===== src/rtl/input_scan_loader.sv =====
// Packs a narrow valid/ready beat stream into data/weight SRAM words and writes them
// over the scan port, holding the convolution core in reset until every address is loaded.
module input_scan_loader #(
    parameter int BEAT_W    = 32,
    parameter int WORD_W    = 512,
    parameter int ADDR_W    = 8,
    parameter int NUM_WORDS = 128
) (
    input  logic              clk,
    input  logic              reset,
    input  logic              start,
    input  logic [BEAT_W-1:0] in_data,
    input  logic              in_valid,
    output logic              in_ready,
    output logic              input_mem_scan_mode,
    output logic              scan_we,
    output logic [ADDR_W-1:0] scan_addr,
    output logic [WORD_W-1:0] data_mem_scan_in,
    output logic [WORD_W-1:0] weight_mem_scan_in,
    output logic              core_reset,
    output logic              load_done,
    output logic [4:0]        state_dbg
);

    localparam int BEATS = WORD_W / BEAT_W;
    localparam int CNT_W = (BEATS > 1) ? $clog2(BEATS) : 1;
    localparam logic [CNT_W-1:0]  LAST_BEAT = CNT_W'(BEATS - 1);
    localparam logic [ADDR_W-1:0] LAST_ADDR = ADDR_W'(NUM_WORDS - 1);

    // One-hot so every output decode is a single flop or a small OR of flops.
    typedef enum logic [4:0] {
        S_IDLE   = 5'b00001,
        S_FILL_D = 5'b00010,
        S_FILL_W = 5'b00100,
        S_COMMIT = 5'b01000,
        S_DONE   = 5'b10000
    } state_t;

    state_t           state;
    state_t           state_nxt;
    logic [CNT_W-1:0] beat_cnt;
    logic             beat_fire;
    logic             last_beat;

    // Handshake: a beat transfers on a rising clk edge where in_valid && in_ready;
    // in_ready depends only on state, never on in_valid, and in_data is ignored otherwise.
    assign beat_fire = in_valid && in_ready;
    assign last_beat = (beat_cnt == LAST_BEAT);
    assign state_dbg = state;

    always_ff @(posedge clk or posedge reset) begin
        if (reset) begin
            state <= S_IDLE;
        end else begin
            state <= state_nxt;
        end
    end

    always_comb begin
        state_nxt = state;
        case (state)
            S_IDLE, S_DONE: begin
                if (start) begin
                    state_nxt = S_FILL_D;
                end
            end
            S_FILL_D: begin
                if (beat_fire && last_beat) begin
                    state_nxt = S_FILL_W;
                end
            end
            S_FILL_W: begin
                if (beat_fire && last_beat) begin
                    state_nxt = S_COMMIT;
                end
            end
            S_COMMIT: begin
                state_nxt = (scan_addr == LAST_ADDR) ? S_DONE : S_FILL_D;
            end
            default: begin
                state_nxt = S_IDLE;
            end
        endcase
    end

    always_comb begin
        in_ready            = 1'b0;
        input_mem_scan_mode = 1'b0;
        scan_we             = 1'b0;
        case (state)
            S_FILL_D, S_FILL_W: begin
                in_ready            = 1'b1;
                input_mem_scan_mode = 1'b1;
            end
            S_COMMIT: begin
                scan_we             = 1'b1;
                input_mem_scan_mode = 1'b1;
            end
            default: begin
            end
        endcase
    end

    // core_reset/load_done come straight from flops fed by the next state, so they
    // change exactly on the edge that enters or leaves DONE with no decode glitch.
    always_ff @(posedge clk or posedge reset) begin
        if (reset) begin
            core_reset <= 1'b1;
            load_done  <= 1'b0;
        end else begin
            core_reset <= (state_nxt != S_DONE);
            load_done  <= (state_nxt == S_DONE);
        end
    end

    always_ff @(posedge clk or posedge reset) begin
        if (reset) begin
            beat_cnt           <= '0;
            scan_addr          <= '0;
            data_mem_scan_in   <= '0;
            weight_mem_scan_in <= '0;
        end else begin
            case (state)
                S_IDLE, S_DONE: begin
                    if (start) begin
                        scan_addr <= '0;
                        beat_cnt  <= '0;
                    end
                end
                S_FILL_D: begin
                    if (beat_fire) begin
                        for (int k = 0; k < BEATS; k++) begin
                            if (beat_cnt == CNT_W'(k)) begin
                                data_mem_scan_in[k*BEAT_W +: BEAT_W] <= in_data;
                            end
                        end
                        beat_cnt <= last_beat ? '0 : beat_cnt + 1'b1;
                    end
                end
                S_FILL_W: begin
                    if (beat_fire) begin
                        for (int k = 0; k < BEATS; k++) begin
                            if (beat_cnt == CNT_W'(k)) begin
                                weight_mem_scan_in[k*BEAT_W +: BEAT_W] <= in_data;
                            end
                        end
                        beat_cnt <= last_beat ? '0 : beat_cnt + 1'b1;
                    end
                end
                S_COMMIT: begin
                    // The final address is held in DONE rather than wrapping to zero.
                    if (scan_addr != LAST_ADDR) begin
                        scan_addr <= scan_addr + 1'b1;
                    end
                end
                default: begin
                end
            endcase
        end
    end

endmodule


===== config.mk =====
export PLATFORM = ihp-sg13g2
export DESIGN_NAME = input_scan_loader
export DESIGN_NICKNAME = d
export VERILOG_FILES = /design/src/rtl/input_scan_loader.sv
export SDC_FILE = /design/constraint.sdc
export NUM_CORES = 2
export LEC_CHECK = 0
export ABC_AREA = 0
export BUFFER_PORTS_ARGS = -buffer_cell sg13g2_buf_4
export CELL_PAD_IN_SITES_DETAIL_PLACEMENT = 2
export CELL_PAD_IN_SITES_GLOBAL_PLACEMENT = 2
export CORE_ASPECT_RATIO = 1.2
export CORE_UTILIZATION = 43
export CTS_CLUSTER_DIAMETER = 200
export DETAILED_ROUTE_END_ITERATION = 12
export HOLD_SLACK_MARGIN = 0.03
export PLACE_DENSITY_LB_ADDON = 0.1
export SLEW_MARGIN = 10
export SYNTH_ARGS = -nofsm -noshare
export SYNTH_HDL_FRONTEND = slang
export SYNTH_SLANG_ARGS = --single-unit

===== constraint.sdc =====
create_clock -name clk -period 42.4 [get_ports clk]
set_input_delay 2.12 -clock clk [delete_from_list [all_inputs] [get_ports clk]]
set_output_delay 2.12 -clock clk [all_outputs]
set_load 0.02 [all_outputs]

# Word level (Yosys, flattened, before mapping)

Cells that the tools add are included.

Word-level logic and storage cells: 123
Flip-flop bits (word level): 1,043

Reduce and logical (&&, ||, !) cells: 42
Equal/unequal tests: 27
$add $sub $neg: 2
Muxes and demuxes: 15

Operators with widths:

| kind                                          | count |
|---|---|
| AND reduction 3 bit                           | 34 |
| == test 4 bit, second input constant          | 8 |
| two-way mux 5 bit                             | 4 |
| one-hot mux 5 bit (4 select lines)            | 1 |
| == test 4 x 3 -> 1 bit, second input constant | 4 |
| two-way mux 8 bit                             | 2 |
| one-hot mux 8 bit (2 select lines)            | 1 |
| two-way mux 4 bit                             | 3 |
| == test 5 bit, second input constant          | 2 |
| adder 8 x 1 -> 8 bit, second input constant   | 1 |
| == test 4 x 2 -> 1 bit, second input constant | 2 |
| == test 8 x 7 -> 1 bit, second input constant | 1 |
| != test 8 x 7 -> 1 bit, second input constant | 1 |
| one-hot mux 4 bit (2 select lines)            | 1 |
| == test 5 x 1 -> 1 bit, second input constant | 1 |
| == test 5 x 2 -> 1 bit, second input constant | 1 |
| == test 5 x 3 -> 1 bit, second input constant | 1 |
| == test 5 x 4 -> 1 bit, second input constant | 1 |
| != test 5 bit, second input constant          | 1 |
| adder 4 x 1 -> 4 bit, second input constant   | 1 |
| == test 4 x 1 -> 1 bit, second input constant | 1 |
| logical NOT 4 bit                             | 1 |
| != test 2 bit, second input constant          | 2 |
| nonzero test 2 bit                            | 2 |
| 5 further kinds                               | 9 |

# Logic depth before layout (Yosys ltp)

Depth after elaboration: 8
Mapped depth: 10

# Worst setup path before layout

Ideal clock, no wire load.

Kind: input-to-reg
From: in in_valid
To: reg weight_mem_scan_in[489]
Data arrival time: 3,036 ps
Setup time: 122 ps
Setup slack: 39,242 ps
Data required time: 42,278 ps
Stages on the path: 9
Path through: nand3b_1 > buf_4 > nor4_2 > buf_8 > buf_16 > and3_2 > buf_8 > buf_8 > mux2_1

Longest elaborated chain between the ends: 2

Ends and longest elaborated chain:

| element                        | line | RTL |
|---|---|---|
| start: declaration             | 13   | `input logic in_valid,` |
| logical AND 1 bit              | 47   | `assign beat_fire = in_valid && in_ready;` |
| AND reduction 3 bit (no line)  | -    |  |
| end signal: indexed assignment | 144  | `weight_mem_scan_in[k*BEAT_W +: BEAT_W] <= in_data;` |
| end: declaration               | 19   | `output logic [WORD_W-1:0] weight_mem_scan_in,` |

No other way between the ends.
A chain may end at the register's enable or synchronous reset.

==> out/results.ini <==
[pwr]
power.density_cell_area_mw_per_mm2=24.84
power_w=0.002440
ir_drop_v=0.0008692
leakage_nw=5739

[finish]
design.final.nets=3944
final_cell_area_sq_mm=0.09823
layout-drive-gt1-share=0.3276
antenna-diode-count=0
fillers=8836
postLayoutCoreUtil=0.5614
flow.area_growth_from_synthesis_pct=29.60

[setup_path]
critical-path-top-delay-family=buffers and inverters
crit_type=in2async
worstPathBufferInverterCount=12
critical-path-top-cell-by-count=sg13g2_buf_1
reg2reg_depth=8
worst_setup_path_end_kind=asynchronous set/reset pin
master_of_the_slowest_instance_on_the_critical_path=sg13g2_buf_1
path_max_fanout=8
crit_required_ps=42630
timing.reg2reg.setup_slack_ps=39680
start_kind=primary input
crit_arrival_ps=4610
critical_path.max_stage_delay_ps=260
path_depth=12
critical_path.cell_chain=buf_4, inv_1, buf_1, buf_1, buf_1, buf_1, buf_1, buf_1, buf_1, buf_1, buf_1, buf_1

[place]
hpwl_um=182400
globalplace.congestion=0.6294
dpl-instance-area_sq_mm=0.08989
dpl_worst_slack_ps=37640
placement.io_buffers=1077

[sta]
finalCritPeriodShare=0.1033
fin_tns_setup_ps=0
tightest_slew_ps=712.5
relSlewSlack=0.7158
finalHoldViolCount=0
fmax_ghz=0.2283
drv_fanout=1
fin_ws_ps=38020
maxSlewViolCount=0
final.min_clock_period_ps=4380
setup_viol_count_final=0
rsz0062_at_grt=no
skew_ps=10.37

[floorplan]
dieHeight_um=494.9
start_util=0.4332
floorplan.io_pins=1078
core-area_sq_mm=0.1750
die_area_sq_mm=0.2070
fp.dieW_um=418.3
tap-cell-count=0
rows=121

[routing]
firstDrtPassIters=5
viasPerCell=6.721
drc_errors=0
finalWirelength_um=225200
route.vias.total=26280
drt_first_iter_violations=1581
detail-route-antenna-nets=0
detail_route.wl_per_cell_um=57.60

[synthesis]
synth_top_area_share=0.6735
synth_seq_cells=1042
synth-warning-count=1
sequential_cell_area_fraction_in_the_yosys_report=0.6735
ys_flop_type=sg13g2_dfrbpq_1
synth_top_cell_by_area=sg13g2_dfrbpq_1
yosys-top-cells-area=sg13g2_dfrbpq_1 (67%), sg13g2_mux2_1 (25%), sg13g2_buf_16 (2.8%)
postSynthNetCount=2526
mappedNetlistArea_sq_mm=0.07579
synth.distinct_cells=33
syn-instance-count=2490
post_synth.cell_area_avg_sq_um=30.44

[clock_network]
clk_path_buf_depth=4
post-cts-setup-buffer-count=0
clock_sink_count=1042
tritoncts=built
clock_root_buffer_master=sg13g2_buf_16
h-tree-depth=5
cts-resized-gates=0
clk_pin_slew_worst_paths_ps=20
numCtsBuffers=180
ctsHoldBuffers=0
worstSkewPairLatency_ps=410

[global_routing]
grt_overflow_total=0
maximum_number_of_pins_on_one_net_before_global_route_repair=17
groute.usage.overall=0.1363
antenna_found_initial=0
grt_pass1_vias=29010
grt_pass1_wl_um=304900

[outcome]
status=finished, violations left
failing_checks=max-fanout violations

[hold_path]
hold_path_depth=2
hp-class=reg2reg

[run]
maxCapViolCount=0

==> final cells by class <==
type | count | area (sq um) | area share
Inverter | 12 | 67.13 | 0.0006834
Sequential cell | 1042 | 51050 | 0.5197
Clock buffer | 184 | 8346 | 0.08496
Timing Repair Buffer | 1521 | 18860 | 0.1919
Multi-Input combinational cell | 1151 | 19920 | 0.2028
==> sequential cells by signal (all words and copies together), names as in the netlist <==
register,count
load_done,1
state_dbg,4
beat_cnt,4
weight_mem_scan_in,512
core_reset,1
scan_addr,8
data_mem_scan_in,512
==> kinds of logic (layout without fill, tap and decap cells) <==
logic type             after synthesis  count (layout)  share of synthesized area
flip-flops                        1042            1042                     0.6735
multiplexers                      1026            1026                     0.2456
buffers and inverters              297            1717                    0.06375
AND/OR/NAND/NOR                     95              95                    0.01266
AO/OA/AOI/OAI                       24              24                   0.003351
XOR/XNOR                             6               6                   0.001149
==> power by group <==
group / total [W] / internal (W) / switching (W)
registers: 0.00138 / 0.00137 / 0.0000130
clock network: 0.000943 / 0.000631 / 0.000308
logic: 0.000116 / 0.0000457 / 0.0000697
==> worst paths after layout <==
| path | end | start |
|---|---|---|
| max in group clk | weight_mem_scan_in[441] | in_valid |
| max | weight_mem_scan_in[295] | reset |
| min in group asynchronous | data_mem_scan_in[243] | reset |
| min reg2reg | scan_addr[7] | scan_addr[7] |
| min | scan_addr[7] | scan_addr[7] |
| max reg2reg | weight_mem_scan_in[441] | state_dbg[0] |
==> synth_stat cells, types with 9 or more instances <==
cell and count:
sg13g2_nand2_2 12, sg13g2_buf_2 20, sg13g2_mux2_1 1026, sg13g2_o21ai_1 9, sg13g2_nor2_1 10, sg13g2_dfrbpq_1 1042
sg13g2_buf_8 32, sg13g2_inv_1 11, sg13g2_buf_16 46, sg13g2_buf_1 134, sg13g2_buf_4 53, sg13g2_nand3_1 23
==> metal layers <==
layer	global-route usage	wire length, um
Metal4	0.003234	3316
Metal5	0	10
Metal2	0.3347	121200
Metal3	0.2186	100700
==> per-stage QoR <==
stage	std cells	hold WS [ps]
2_1_floorplan	2490	331.5
3_3_place_gp	3726	293.0
3_5_place_dp	3726	306.7
4_1_cts	3910	316.4
5_1_grt	3910	325.9
6_report	3910	311.6
==> cells in the final DEF (no fill, tap or decap) <==
cell type / count
sg13g2_and3_2: 1
sg13g2_nand2_1: 7
sg13g2_xor2_1: 3
sg13g2_or3_1: 2
sg13g2_nand2_2: 12
sg13g2_inv_1: 11
sg13g2_a22oi_1: 1
sg13g2_buf_4: 1077
sg13g2_nor2_1: 10
sg13g2_or2_1: 3
sg13g2_buf_1: 444
sg13g2_and2_1: 5
sg13g2_nor4_2: 5
sg13g2_o21ai_1: 9
sg13g2_nor2b_1: 7
sg13g2_and3_1: 1
sg13g2_nor3_1: 6
sg13g2_dfrbpq_1: 1042
sg13g2_xnor2_1: 3
sg13g2_nand2b_1: 6
sg13g2_inv_2: 1
sg13g2_nor3_2: 1
sg13g2_buf_16: 184
sg13g2_and4_1: 2
sg13g2_nand3b_1: 2
sg13g2_a21o_1: 5
sg13g2_nand3_1: 23
sg13g2_a221oi_1: 3
sg13g2_mux2_1: 1026
sg13g2_a21oi_1: 6
sg13g2_nand4_1: 2
==> worst register-to-register path, delay by kind of cell (launching register included) <==
family | cells | stage delay (ps)
simple gates | 3 | 1090
mux | 1 | 180
buf+inv | 4 | 1040
flops | 1 | 280
No activity file was read; power rests on OpenSTA's default activity.
